===== src/rtl/reservation_station.sv =====
// rtl/reservation_station.sv - Tomasulo reservation station with CDB snoop and FU dispatch.
// Optional RS_ISSUE_BYPASS_EN: capture a same-cycle CDB broadcast into an operand being issued.
module reservation_station #(
  parameter int DEPTH    = 4,
  parameter int TAG_W    = 5,
  parameter int DATA_W   = 32,
  parameter int OP_W     = 4,
  parameter int TAG_BASE = 1
) (
  input  logic                         clk,
  input  logic                         rst,
  input  logic                         in_issue_valid,
  output logic                         out_issue_ready,
  input  logic [OP_W-1:0]              in_issue_op,
  input  logic [DATA_W-1:0]            in_val_1,
  input  logic [DATA_W-1:0]            in_val_2,
  input  logic [TAG_W-1:0]             in_tag_1,
  input  logic [TAG_W-1:0]             in_tag_2,
  output logic [TAG_W-1:0]             out_alloc_tag,
  input  logic                         in_CDB_broadcast,
  input  logic [TAG_W-1:0]             in_CDB_tag,
  input  logic [DATA_W-1:0]            in_CDB_val,
  output logic                         out_disp_valid,
  input  logic                         in_disp_ready,
  output logic [OP_W-1:0]              out_disp_op,
  output logic [DATA_W-1:0]            out_disp_val_1,
  output logic [DATA_W-1:0]            out_disp_val_2,
  output logic [TAG_W-1:0]             out_disp_tag,
  output logic [$clog2(DEPTH+1)-1:0]   out_count
);

  localparam int CNT_W = $clog2(DEPTH + 1);
  localparam int IDX_W = (DEPTH > 1) ? $clog2(DEPTH) : 1;

  logic [DEPTH-1:0]  busy;
  logic [OP_W-1:0]   op_q [DEPTH];
  logic [DATA_W-1:0] v1_q [DEPTH];
  logic [DATA_W-1:0] v2_q [DEPTH];
  logic [TAG_W-1:0]  q1_q [DEPTH];
  logic [TAG_W-1:0]  q2_q [DEPTH];

  logic             free_found;
  logic [IDX_W-1:0] free_idx;
  logic             rdy_found;
  logic [IDX_W-1:0] rdy_idx;
  logic [CNT_W-1:0] busy_cnt;
  logic             issue;
  logic             disp;
  logic             cdb_hit;
  logic             byp_1;
  logic             byp_2;

  // Scanning from the top down leaves the lowest matching index in place.
  always_comb begin
    free_found = 1'b0;
    free_idx   = '0;
    rdy_found  = 1'b0;
    rdy_idx    = '0;
    busy_cnt   = '0;
    for (int i = DEPTH - 1; i >= 0; i--) begin
      if (!busy[i]) begin
        free_found = 1'b1;
        free_idx   = IDX_W'(i);
      end
      if (busy[i] && (q1_q[i] == '0) && (q2_q[i] == '0)) begin
        rdy_found = 1'b1;
        rdy_idx   = IDX_W'(i);
      end
    end
    for (int i = 0; i < DEPTH; i++) begin
      busy_cnt = busy_cnt + CNT_W'(busy[i]);
    end
  end

  assign issue   = in_issue_valid && free_found;
  assign disp    = rdy_found && in_disp_ready;
  assign cdb_hit = in_CDB_broadcast && (in_CDB_tag != '0);

`ifdef RS_ISSUE_BYPASS_EN
  assign byp_1 = cdb_hit && (in_tag_1 == in_CDB_tag);
  assign byp_2 = cdb_hit && (in_tag_2 == in_CDB_tag);
`else
  assign byp_1 = 1'b0;
  assign byp_2 = 1'b0;
`endif

  assign out_issue_ready = free_found;
  assign out_alloc_tag   = free_found ? (TAG_W'(TAG_BASE) + TAG_W'(free_idx)) : '0;
  assign out_count       = busy_cnt;

  // Dispatch fields come only from registers, so a CDB capture is visible a cycle later.
  assign out_disp_valid = rdy_found;
  assign out_disp_op    = rdy_found ? op_q[rdy_idx] : '0;
  assign out_disp_val_1 = rdy_found ? v1_q[rdy_idx] : '0;
  assign out_disp_val_2 = rdy_found ? v2_q[rdy_idx] : '0;
  assign out_disp_tag   = rdy_found ? (TAG_W'(TAG_BASE) + TAG_W'(rdy_idx)) : '0;

  always_ff @(posedge clk) begin
    if (rst) begin
      busy <= '0;
      for (int i = 0; i < DEPTH; i++) begin
        op_q[i] <= '0;
        v1_q[i] <= '0;
        v2_q[i] <= '0;
        q1_q[i] <= '0;
        q2_q[i] <= '0;
      end
    end else begin
      for (int i = 0; i < DEPTH; i++) begin
        if (issue && (free_idx == IDX_W'(i))) begin
          busy[i] <= 1'b1;
          op_q[i] <= in_issue_op;
          v1_q[i] <= byp_1 ? in_CDB_val : in_val_1;
          q1_q[i] <= byp_1 ? '0 : in_tag_1;
          v2_q[i] <= byp_2 ? in_CDB_val : in_val_2;
          q2_q[i] <= byp_2 ? '0 : in_tag_2;
        end else if (busy[i]) begin
          if (disp && (rdy_idx == IDX_W'(i))) begin
            busy[i] <= 1'b0;
          end
          if (cdb_hit && (q1_q[i] == in_CDB_tag)) begin
            v1_q[i] <= in_CDB_val;
            q1_q[i] <= '0;
          end
          if (cdb_hit && (q2_q[i] == in_CDB_tag)) begin
            v2_q[i] <= in_CDB_val;
            q2_q[i] <= '0;
          end
        end
      end
    end
  end

endmodule


===== config.mk =====
export PLATFORM = ihp-sg13g2
export DESIGN_NAME = reservation_station
export DESIGN_NICKNAME = d
export VERILOG_FILES = /design/src/rtl/reservation_station.sv
export SDC_FILE = /design/constraint.sdc
export NUM_CORES = 1
export LEC_CHECK = 0
export ABC_AREA = 1
export BUFFER_PORTS_ARGS = -buffer_cell sg13g2_buf_2
export CORE_AREA = 17 17 290 293
export CTS_BUF_LIST = sg13g2_buf_8
export DETAILED_ROUTE_END_ITERATION = 8
export DIE_AREA = 0 0 307 310
export GPL_ROUTABILITY_DRIVEN = 0
export PLACE_DENSITY = 0.63
export RECOVER_POWER = 100
export SETUP_SLACK_MARGIN = 0.3
export SLEW_MARGIN = 20
export SYNTH_ARGS = -nofsm -noshare
export SYNTH_HDL_FRONTEND = slang
export SYNTH_SLANG_ARGS = --single-unit

===== constraint.sdc =====
create_clock -name clk -period 3.1 [get_ports clk]
set_input_delay 0.465 -clock clk [delete_from_list [all_inputs] [get_ports clk]]
set_output_delay 0.465 -clock clk [all_outputs]
set_load 0.005 [all_outputs]

# Yosys cells after proc, flatten, opt, wreduce, memory -nomap -nowiden
# Memories as Yosys holds them, arrays and structs flattened.
# Index checks and enable logic that the tools add are counted.
[totals]
mem_bits_rw = 312
mem_count = 5
register_bits = 4
in_bits = 120
word_cells = 222
[memory_table]
columns = ["memory", "depth", "width", "rd", "rd_ports_with_merged_regs", "wr", "line_no", "rtl"]
rows = [
  ["v1_q", 4, 32, 1, 0, 4, "37", "logic [DATA_W-1:0] v1_q [DEPTH];"],
  ["v2_q", 4, 32, 1, 0, 4, "38", "logic [DATA_W-1:0] v2_q [DEPTH];"],
  ["q1_q", 4, 5, 4, 0, 4, "39", "logic [TAG_W-1:0] q1_q [DEPTH];"],
  ["q2_q", 4, 5, 4, 0, 4, "40", "logic [TAG_W-1:0] q2_q [DEPTH];"],
  ["op_q", 4, 4, 1, 0, 4, "36", "logic [OP_W-1:0] op_q [DEPTH];"],
]
[classes]
reduce_logical = 38
bitwise_logic = 36
add_sub_neg = 5
muxes = 123
eq_ne = 14
[op_table]
columns = ["op", "n"]
rows = [
  ["32-bit two-way mux", 18],
  ["5-bit two-way mux", 16],
  ["1-bit two-way mux", 74],
  ["5-bit == test", 8],
  ["5-bit zero test", 8],
  ["1-bit OR", 36],
  ["1-bit logical AND", 27],
  ["4-bit two-way mux", 5],
  ["2-bit two-way mux", 8],
  ["2-bit == test, second input constant", 4],
  ["1-bit by 2-bit adder with 3-bit output, first input constant", 2],
  ["3-bit two-way mux", 2],
  ["5-bit nonzero test", 1],
  ["2-bit by 1-bit == test with 1-bit output, second input constant", 2],
  ["2-bit zero test", 2],
  ["2-bit by 1-bit adder with 3-bit output", 1],
  ["3-bit by 1-bit adder with 3-bit output", 1],
  ["1-bit by 1-bit adder with 2-bit output", 1],
]

# Logic depth before layout (Yosys ltp)
# Gate-level depths: netlist of run 1.
# An unclocked memory read counts as a cell.
[depth]
ltp_word = 13
depth_mapped = 17
ltp_nobuf = 13

# Worst setup path before layout of run 1
# Ideal clock, no wire load.
[synth_timing]
path_type = "register -> output"
start = "reg busy[2]"
end = "out out_disp_val_2[11]"
setup_slack_ps = 1472
t_required_ps = 2635
arrival_ps = 1163
path_stages_with_launch = 17
cell_sequence = "dfrbpq_1 > buf_8 > inv_4 > nor2_2 > nand2_2 > nor2_2 > nand2_2 > nand2_2 > nand2_2 > buf_8 > nor2b_2 > buf_8 > buf_16 > buf_16 > nand2_2 > nor2b_2 > nor2b_2"
[synth_via]
elab_chain_len = 7
elab_cells_between_ends = 10
cone_classes = "7 x mux; 2 x reduce/logical; 1 x memory"
[synth_lines]
columns = ["item", "line_no", "rtl"]
rows = [
  ["start: declaration", "35", "logic [DEPTH-1:0] busy;"],
  ["start signal: assignment", "100", "busy <= '0;"],
  ["start signal: indexed assignment", "111", "busy[i] <= 1'b1;"],
  ["start signal: indexed assignment", "119", "busy[i] <= 1'b0;"],
  ["1-bit logical AND * (2 in series)", "65", "if (busy[i] && (q1_q[i] == '0) && (q2_q[i] == '0)) begin"],
  ["2-bit two-way mux (3 in series)", "65", ""],
  ["memory read 4 x 32 bit", "n/a", ""],
  ["32-bit two-way mux *", "95", "assign out_disp_val_2 = rdy_found ? v2_q[rdy_idx] : '0;"],
  ["end: declaration", "27", "output logic [DATA_W-1:0] out_disp_val_2,"],
]
# Every way passes the cells marked *; elsewhere a longest branch is shown, timed or not.

# Worst setup path after layout of run 1
[layout_timing]
start = "reg busy[1]"
end = "out out_disp_val_2[23]"
[layout_via]
elab_chain_len = 6
elab_cells_between_ends = 8
cone_classes = "5 x mux; 2 x reduce/logical; 1 x memory"
[layout_lines]
columns = ["item", "line_no"]
rows = [
  ["1-bit logical AND * (2 in series)", "65"],
  ["2-bit two-way mux (2 in series)", "65"],
  ["memory read 4 x 32 bit", "n/a"],
  ["32-bit two-way mux *", "95"],
]
# Marks and branches as above.

==> impl_metrics.csv, run 1 <==
group,metric,value,unit
detailed_routing,dr_wl_metal3,38700,um
power,ir_worst_vdd,4.60,mV
die,chipHeight,310,um
layout,fin_area,37900,um2
worst_setup_path,critPathKind,"reg2out",
logic_synthesis,syn-mean-instance-area,14.0,um2
clock_network,cts.htree.levels,3,
sta,maxSlewViolCount,0,
layout,regArea,15500,um2
detailed_routing,routed_wl,84600,um
clock_network,cts_made_buffers,49,
run_status,status,"finished clean",
detailed_routing,first_pass_iters,5,
layout,syn2layout_area_growth,12.1,%
worst_setup_path,startpoint_type,"flip-flop",
detailed_routing,metal2_length,42800,um
clock_network,clockBufferDepth,3,
flow_run,drv_cap,0,
global_route,grt_pass1_wl,127000,um
logic_synthesis,synth_seq_cells,316,
worst_setup_path,cpMostUsedCell,"buf_1",
detailed_routing,dr_wl_metal4,3110,um
logic_synthesis,yosysWarnings,1,
clock_network,clock-sinks,316,
die,core-area,74200,um2
global_route,antenna_found_initial,0,
logic_synthesis,synth_flop_cell,"dfrbpq_1",
die,io_pins,203,
sta,setup_viol,0,
worst_setup_path,reg2reg_slack,0.83,ns
sta,rsz0062_at_grt,"yes",
worst_setup_path,critPathMaxFanout,8,
sta,hold_violations,0,
die,taps,0,
die,die_area,95200,um2
worst_setup_path,worstReg2RegEnd,"v1_q[3][11]",
worst_setup_path,rr_worst_depth,8,
detailed_routing,dr_total_vias,17179,
clock_network,path_clk_slew,0.03,ns
worst_setup_path,critPathMaxStageDelay,0.23,ns
sta,max_clock_freq,0.364,GHz
sta,relSlewSlack,0.768,
worst_setup_path,end_kind,"output pin",
hold_path,whs_endpoint,"op_q[3][0]",
global_route,overflow,0,
detailed_routing,via_per_inst,5.74,
layout,fillers,4577,
worst_setup_path,worstPathCellList,"inv_1 -> nor2_1 -> nand3_1 -> nor2_2 -> inv_1 -> nand2_2 -> nand2_2 -> buf_1 -> buf_1 -> buf_1 -> nand3_1 -> nand2_1 -> nor2b_1 -> nor2b_2 -> buf_2",
layout,layout_common_cells,"nor2_1 (355), dfrbpq_1 (316), tiehi (316)",
logic_synthesis,synth_cells,2407,
die,start_util,0.456,
power,power_per_cell_area,234,nW/um2
placed_design,post_dp_cell_area,36900,um2
global_route,first_global_vias,17348,
layout,layout_commonest_cell,"nor2_1",
logic_synthesis,synth_area,33800,um2
clock_network,insertion_delay,0.31,ns
sta,fin_crit,2.75,ns
global_route,grt_max_degree,9,
worst_setup_path,cp_top_family,"simple AND/OR/NAND/NOR gates",
placed_design,io_buffers,198,
sta,finalClockSkew,0.0110,ns
detailed_routing,drc,0,
worst_setup_path,timing.rr.start,"busy[0]",
hold_path,hp-class,"reg2reg",
sta,worst_slew_pin_slew,0.582,ns
detailed_routing,ant_nets,0,
layout,layout-drive-gt1-share,0.0989,
worst_setup_path,path_buf_inv,6,
layout,num-nets-final,3113,
hold_path,hold_depth,2,
power,p_leak,2380,nW
detailed_routing,drtIter0Drc,1068,
sta,fin_crit_sh,0.887,
clock_network,cts_tree,"built",
placed_design,dpl.hpwl,67300,um
worst_setup_path,critPathRequiredTime,2.63,ns
worst_setup_path,critPathArrivalTime,2.28,ns
logic_synthesis,synth.distinct_cells,31,
logic_synthesis,yosysSeqAreaShare,0.458,
layout,n_antenna_cell,0,
worst_setup_path,cp_slowest_cell,"dfrbpq_1",
hold_path,worstHoldStart,"op_q[3][0]",
layout,multi_input_area,13900,um2
detailed_routing,maxUsedRoutingLayer,"Metal5",
sta,drv_fanout,0,
global_route,grt.total_usage,0.114,
detailed_routing,wl_per_cell,28.3,um
die,rows,72,
sta,fin_tns_setup,0,ns
die,dieWidth,307,um
clock_network,ctsRootBufferMaster,"buf_8",
flip-flops by register name (all words and copies together) (netlist names):
signal and flops:
v1_q 128, v2_q 128, q1_q 20, q2_q 20, op_q 16, busy 4
final cells by class:
type                            instances  share of cell area
Clock buffer                           49              0.0305
Multi-Input combinational cell       1591               0.368
Timing Repair Buffer                  426              0.0895
Inverter                              289              0.0420
Sequential cell                       316               0.409
Clock inverter                          3            0.000479
Tie cell                              320              0.0613
tightest hold or removal path: stages (launching register included):
cell,delay (ns)
dfrbpq_1,0.18
nand2_1,0.04
o21ai_1,0.04
cell families (layout without fill, tap and decap cells):
group | Yosys count | after routing | share of synthesized area
and+or+nand+nor | 1033 | 1033 | 0.253
AOI/OAI and AO/OA | 524 | 524 | 0.146
buffers and inverters | 498 | 767 | 0.129
DFF | 316 | 316 | 0.458
xor gates and xnor gates | 34 | 34 | 0.0146
other | 2 | 320 | 0.000429
cell usage after synthesis (18+ instances only):
| cell type | n | area share |
|---|---|---|
| a21oi_1 | 168 | 0.045 |
| nand2_2 | 32 | 0.010 |
| buf_1 | 62 | 0.013 |
| nor2_1 | 354 | 0.076 |
| nor2b_1 | 138 | 0.037 |
| nor2b_2 | 41 | 0.015 |
| dfrbpq_1 | 316 | 0.46 |
| inv_1 | 281 | 0.045 |
| o21ai_1 | 257 | 0.069 |
| nor2_2 | 18 | 0.0058 |
| a22oi_1 | 99 | 0.032 |
| buf_8 | 42 | 0.029 |
| nand3_1 | 156 | 0.042 |
| nand2_1 | 262 | 0.056 |
| buf_4 | 44 | 0.019 |
| buf_2 | 58 | 0.016 |
per-layer routing:
layer | GRT usage | up-vias
Metal2 | 0.272 | 7932
Metal4 | 0.00351 | 10
Metal3 | 0.189 | 477
Metal5 | 0 | -
Metal1 | - | 8760
power by group:
| group | total, mW | switching (mW) | internal (mW) |
|---|---|---|---|
| combinational | 0.833 | 0.534 | 0.299 |
| clock | 2.26 | 1.09 | 1.17 |
| sequential | 5.77 | 0.0577 | 5.71 |
| total | 8.86 | 1.68 | 7.18 |
through the flow:
step                      worst slack (ns)  cells   util  total power [mW]  hold WS [ns]
final                                0.351   2994  0.511              8.86         0.289
after CTS                            0.324   2990  0.513              8.88         0.290
after global placement               0.662   2938  0.497              6.65         0.277
after global routing                 0.143   2994  0.511              9.13         0.304
after detailed placement             0.681   2938  0.497              6.66         0.280
after floorplan                       1.47   2725      -              6.40         0.266
repair_timing:
action	CTS	global route
endpoints found under the setup margin	0	37
setup buffers	0	4
hold buffers	0	0
hold endpoints to repair	0	0
gates resized for setup	0	9
worst max-delay path by stage:
| stage | start | to | depth (start not counted) |
|---|---|---|---|
| after floorplan | busy[2] | out_disp_val_2[11] | 16 |
| final | busy[1] | out_disp_val_2[23] | 15 |
| after detailed placement | in_CDB_tag[2] | q1_q[2][3] | 9 |
| after global placement | in_CDB_tag[2] | q1_q[2][3] | 9 |
| after CTS | busy[1] | out_disp_val_1[23] | 15 |
| after global routing | busy[1] | out_disp_val_1[23] | 15 |
No activity file was read; power rests on OpenSTA's default activity.
==> run 2: changes to the inputs <==
- CORE_AREA: 17 17 290 293 -> 24 24 297 300
- DIE_AREA: 0 0 307 310 -> 0 0 321 324
- MAX_ROUTING_LAYER: default -> Metal4
==> impl_metrics.csv, run 2 (same netlist as run 1, synthesis figures left out) <==
group,metric,value,unit
run_status,status,"finished clean",
sta,setup_ws,0.390,ns
sta,fin_tns_setup,0,ns
layout,syn2layout_area_growth,11.9,%
detailed_routing,dr_total_vias,16853,
detailed_routing,ant_nets,0,
layout,layout_common_cells,"nor2_1 (354), dfrbpq_1 (316), tiehi (316)",
power,share_comb_of_total_power,0.093,
layout,fin_area,37800,um2
worst_setup_path,endpoint,"out_disp_val_1[20]",
clock_network,insertion_delay,0.31,ns
clock_network,cts_made_buffers,49,
worst_setup_path,end_kind,"output pin",
clock_network,path_clk_slew,0.04,ns
placed_design,post_dp_cell_area,36800,um2
placed_design,io_buffers,198,
sta,setup_viol,0,
die,io_pins,203,
worst_setup_path,timing.rr.start,"busy[0]",
sta,max_clock_freq,0.369,GHz
placed_design,dp_cells,2935,
global_route,grt_pass1_wl,127000,um
global_route,overflow,0,
worst_setup_path,rr_worst_depth,9,
detailed_routing,first_pass_iters,4,
die,core-area,74200,um2
detailed_routing,drc,0,
clock_network,ctsRootBufferMaster,"buf_8",
layout,num-nets-final,3108,
worst_setup_path,startpoint_type,"flip-flop",
global_route,grt_max_degree,9,
sta,maxSlewViolCount,0,
global_route,grt.total_usage,0.144,
global_route,antenna_found_initial,0,
layout,layout-drive-gt1-share,0.0988,
clock_network,ctsHoldBuffers,0,
die,start_util,0.456,
die,die_area,104000,um2
placed_design,pre_cts_ws,0.391,ns
global_route,first_global_vias,17450,
placed_design,dpl.hpwl,67700,um
sta,relSlewSlack,0.611,
sta,hold_violations,0,
power,switching_share,0.186,
power,p_switching,1.64,mW
sta,fin_crit,2.71,ns
detailed_routing,wl_per_cell,28.1,um
detailed_routing,via_per_inst,5.64,
power,power_per_cell_area,233,nW/um2
die,chipHeight,324,um
clock_network,cts_tree,"built",
worst_setup_path,reg2reg_slack,0.71,ns
layout,instances_no_fill,2987,
flow_run,drv_cap,0,
die,rows,72,
power,ir_worst_vdd,5.07,mV
power,power,8.81,mW
layout,layout_commonest_cell,"nor2_1",
power,sequentialPowerShare,0.654,
worst_setup_path,critPathLaunch,"busy[2]",
clock_network,clockBufferDepth,3,
power,clockPowerShare,0.253,
worst_setup_path,critPathArrivalTime,2.24,ns
sta,finalClockSkew,0.0130,ns
worst_setup_path,worstReg2RegEnd,"v1_q[3][26]",
sta,fin_crit_sh,0.874,
die,dieWidth,321,um
hold_path,hp-class,"reg2reg",
sta,drv_fanout,0,
layout,reg_top3,"v1_q: 128 flops, v2_q: 128 flops",
worst_setup_path,critPathRequiredTime,2.63,ns
worst_setup_path,critPathMaxFanout,8,
hold_path,worstHoldStart,"op_q[2][1]",
clock_network,cts.htree.levels,3,
die,taps,0,
sta,worst_slew_pin_slew,0.977,ns
worst_setup_path,critPathKind,"reg2out",
detailed_routing,routed_wl,84000,um
power,p_leak,2380,nW
clock_network,clock-sinks,316,
power,internal_power,7.18,mW
layout,n_antenna_cell,0,
sta,rsz0062_at_grt,"yes",
detailed_routing,drtIter0Drc,941,
-- run 2: final cells by class --
type	count	area, um2
clock buffer	49	1160
tie	320	2320
sequential	316	15500
multi-input combinational	1591	13900
fill	4586	36400
timing repair buffer	421	3350
clock inverter	1	10.9
inverter	289	1600
-- run 2: worst min-delay path by stage --
stage                       endpoint  slack [ns]  depth (start not counted)
after detailed placement  op_q[3][3]        0.28                          2
after global routing      q2_q[0][9]        0.29                          3
final                     op_q[2][1]        0.29                          2
after global placement    op_q[2][0]        0.28                          2
after floorplan           op_q[2][0]        0.27                          2
after CTS                 op_q[3][3]        0.29                          2
-- run 2: stage by stage --
step                hold slack (ns)  utilization
global placement              0.276        0.496
detailed placement            0.280        0.496
finish                        0.291        0.510
CTS                           0.291        0.512
floorplan                     0.266            -
global route                  0.291        0.510
-- run 2: what timing repair did --
| item | 4_1_cts | 5_1_grt |
|---|---|---|
| hold endpoints to repair | 0 | 0 |
| resized for setup | 0 | 7 |
| setup buffers | 2 | 0 |
| setup endpoints to repair | 1 | 32 |
-- run 2: power groups by stage --
stage	sequential, mW	combinational [mW]	clock (mW)
final	5.77	0.819	2.23
after floorplan	5.80	0.601	0
after detailed placement	5.82	0.823	0
after global routing	5.77	0.917	2.40
after global placement	5.82	0.815	0
after CTS	5.77	0.830	2.25
-- run 2: critical path: stages (launching register included) --
cell      delay, ns
dfrbpq_1       0.27
inv_4          0.07
nor2_2         0.06
nand2_2        0.06
nor2_2         0.06
nand2_2        0.08
nand2_2        0.06
nand2_2        0.04
nand2_1        0.21
buf_1          0.26
buf_1          0.22
buf_1          0.19
nand3_1        0.09
nand2_1        0.07
nor2b_1        0.04
nor2b_1        0.06
buf_1          0.09
-- run 2: metal layers --
metal	track usage	up-vias	wire, um
Metal1	-	8755	-
Metal2	0.244	7679	42200
Metal3	0.176	419	38800
Metal4	0.00330	0	3050
Metal5	-	-	0
==> run 3: changes to the inputs <==
- RECOVER_POWER: 100 -> 25
==> impl_metrics.csv, run 3 (same netlist as run 1, synthesis figures left out) <==
group,metric,value,unit
worst_setup_path,end_kind,"output pin",
sta,worst_slew_pin_slew,1.04,ns
sta,fin_tns_setup,0,ns
global_route,grt.total_usage,0.144,
clock_network,cts_made_buffers,49,
sta,rsz0062_at_grt,"yes",
die,dieWidth,321,um
detailed_routing,dr_wl_metal3,38900,um
sta,relSlewSlack,0.586,
detailed_routing,metal2_length,42000,um
die,io_pins,203,
hold_path,hp-class,"reg2reg",
global_route,grt_pass1_wl,127000,um
clock_network,cts_tree,"built",
clock_network,clockBufferDepth,3,
power,power_per_cell_area,232,nW/um2
worst_setup_path,cp_top_family,"simple AND/OR/NAND/NOR gates",
worst_setup_path,critPathRequiredTime,2.63,ns
global_route,overflow,0,
die,rows,72,
detailed_routing,drtIter0Drc,957,
die,core-area,74200,um2
layout,syn2layout_area_growth,12.3,%
detailed_routing,ant_nets,0,
detailed_routing,dr_total_vias,16889,
die,chipHeight,324,um
placed_design,io_buffers,198,
worst_setup_path,reg2reg_slack,0.86,ns
run_status,status,"finished clean",
worst_setup_path,cp_slowest_cell,"nand2_1",
worst_setup_path,worstPathCellList,"inv_4 -> nor2_2 -> nand3_1 -> nor2_2 -> inv_1 -> nand2_2 -> nand2_1 -> nor2b_2 -> buf_8 -> buf_1 -> buf_1 -> nand2_1 -> nor2b_1 -> nor2b_1 -> buf_2",
power,p_leak,2370,nW
worst_setup_path,rr_worst_depth,9,
layout,layout-drive-gt1-share,0.120,
sta,fin_crit,2.70,ns
hold_path,hold_depth,2,
placed_design,dpl.hpwl,67700,um
clock_network,path_clk_slew,0.03,ns
worst_setup_path,timing.rr.start,"busy[0]",
layout,multi_input_area,14000,um2
sta,hold_violations,0,
layout,layout_commonest_cell,"nor2_1",
die,start_util,0.456,
sta,maxSlewViolCount,0,
detailed_routing,routed_wl,84000,um
worst_setup_path,critPathKind,"reg2out",
sta,setup_viol,0,
die,taps,0,
worst_setup_path,startpoint_type,"flip-flop",
worst_setup_path,path_buf_inv,6,
die,die_area,104000,um2
layout,regArea,15500,um2
hold_path,whs_endpoint,"op_q[2][1]",
global_route,first_global_vias,17450,
sta,finalClockSkew,0.0118,ns
layout,layout_common_cells,"nor2_1 (354), dfrbpq_1 (316), tiehi (316)",
sta,max_clock_freq,0.371,GHz
detailed_routing,first_pass_iters,5,
power,ir_worst_vdd,5.07,mV
worst_setup_path,critPathArrivalTime,2.23,ns
detailed_routing,dr_wl_metal4,3150,um
sta,hold_slack,0.291,ns
clock_network,cts.htree.levels,3,
global_route,grt_max_degree,9,
flow_run,drv_cap,0,
worst_setup_path,worstReg2RegEnd,"v1_q[3][26]",
layout,num-nets-final,3108,
sta,drv_fanout,0,
worst_setup_path,critPathMaxFanout,8,
layout,fillers,4557,
global_route,antenna_found_initial,0,
layout,reg_top3,"v1_q: 128 flops, v2_q: 128 flops",
sta,fin_crit_sh,0.870,
clock_network,insertion_delay,0.31,ns
clock_network,clock-sinks,316,
worst_setup_path,critPathMaxStageDelay,0.29,ns
detailed_routing,wl_per_cell,28.1,um
hold_path,worstHoldStart,"op_q[2][1]",
clock_network,ctsRootBufferMaster,"buf_8",
detailed_routing,via_per_inst,5.65,
detailed_routing,drc,0,
layout,n_antenna_cell,0,
-- run 3: cell types whose count changed in the layout (fill, tap and decap cells not counted), moves of 7 or more --
| cell | change |
|---|---|
| buf_2 | +52 |
| nand2_2 | +7 |
| buf_1 | -54 |
| nand2_1 | -7 |
-- run 3: repair_timing --
item                                    CTS  global route
hold buffers                              0             0
gates cloned                              0             0
resized for setup                         0             7
endpoints found under the setup margin    1            32
setup buffers                             2             0
-- run 3: cell type report --
| cell class | instances | share of cell area |
|---|---|---|
| Timing Repair Buffer | 421 | 0.0912 |
| Tie cell | 320 | 0.0611 |
| Sequential cell | 316 | 0.407 |
| Multi-Input combinational cell | 1591 | 0.367 |
| Inverter | 289 | 0.0421 |
| Clock inverter | 1 | 0.000287 |
| Clock buffer | 49 | 0.0304 |
-- run 3: how the worst max path moves through the flow --
stage                     slack (ns)           from  depth (start not counted)                  to
after floorplan                 1.47        busy[2]                         16  out_disp_val_2[11]
after global placement          0.47  in_CDB_tag[0]                         10         v2_q[3][12]
after detailed placement        0.39  in_CDB_tag[0]                         10         v2_q[3][11]
after CTS                       0.37        busy[0]                         11   out_disp_val_2[2]
after global routing            0.15        busy[1]                         15      out_disp_op[2]
final                           0.40        busy[1]                         15  out_disp_val_1[20]
-- run 3: report_power, final --
part	internal [mW]	switching [mW]
Combinational	0.307	0.524
Sequential	5.71	0.0586
Clock	1.17	1.06
-- run 3: worst min-delay path, stage by stage (launching register included) --
cell      delay, ns
dfrbpq_1       0.17
nand2_1        0.04
o21ai_1        0.04
-- run 3: stage by stage --
stage                     area (um2)  utilization  setup WS (ns)  std cells  total power [mW]
after floorplan                36100            -           1.47       2725              6.40
final                          38000        0.512          0.402       2987              8.83
after global placement         36800        0.496          0.473       2934              6.64
after detailed placement       36800        0.496          0.391       2935              6.65
after CTS                      38000        0.512          0.367       2987              8.84
after global routing           38000        0.512          0.151       2987              9.10
-- run 3: routing by layer --
| layer | track usage | part of all wire | up-vias |
|---|---|---|---|
| Metal3 | 0.176 | 0.46 | 443 |
| Metal1 | - | - | 8754 |
| Metal4 | 0.00330 | 0.038 | 0 |
| Metal5 | - | 0 | - |
| Metal2 | 0.244 | 0.50 | 7692 |
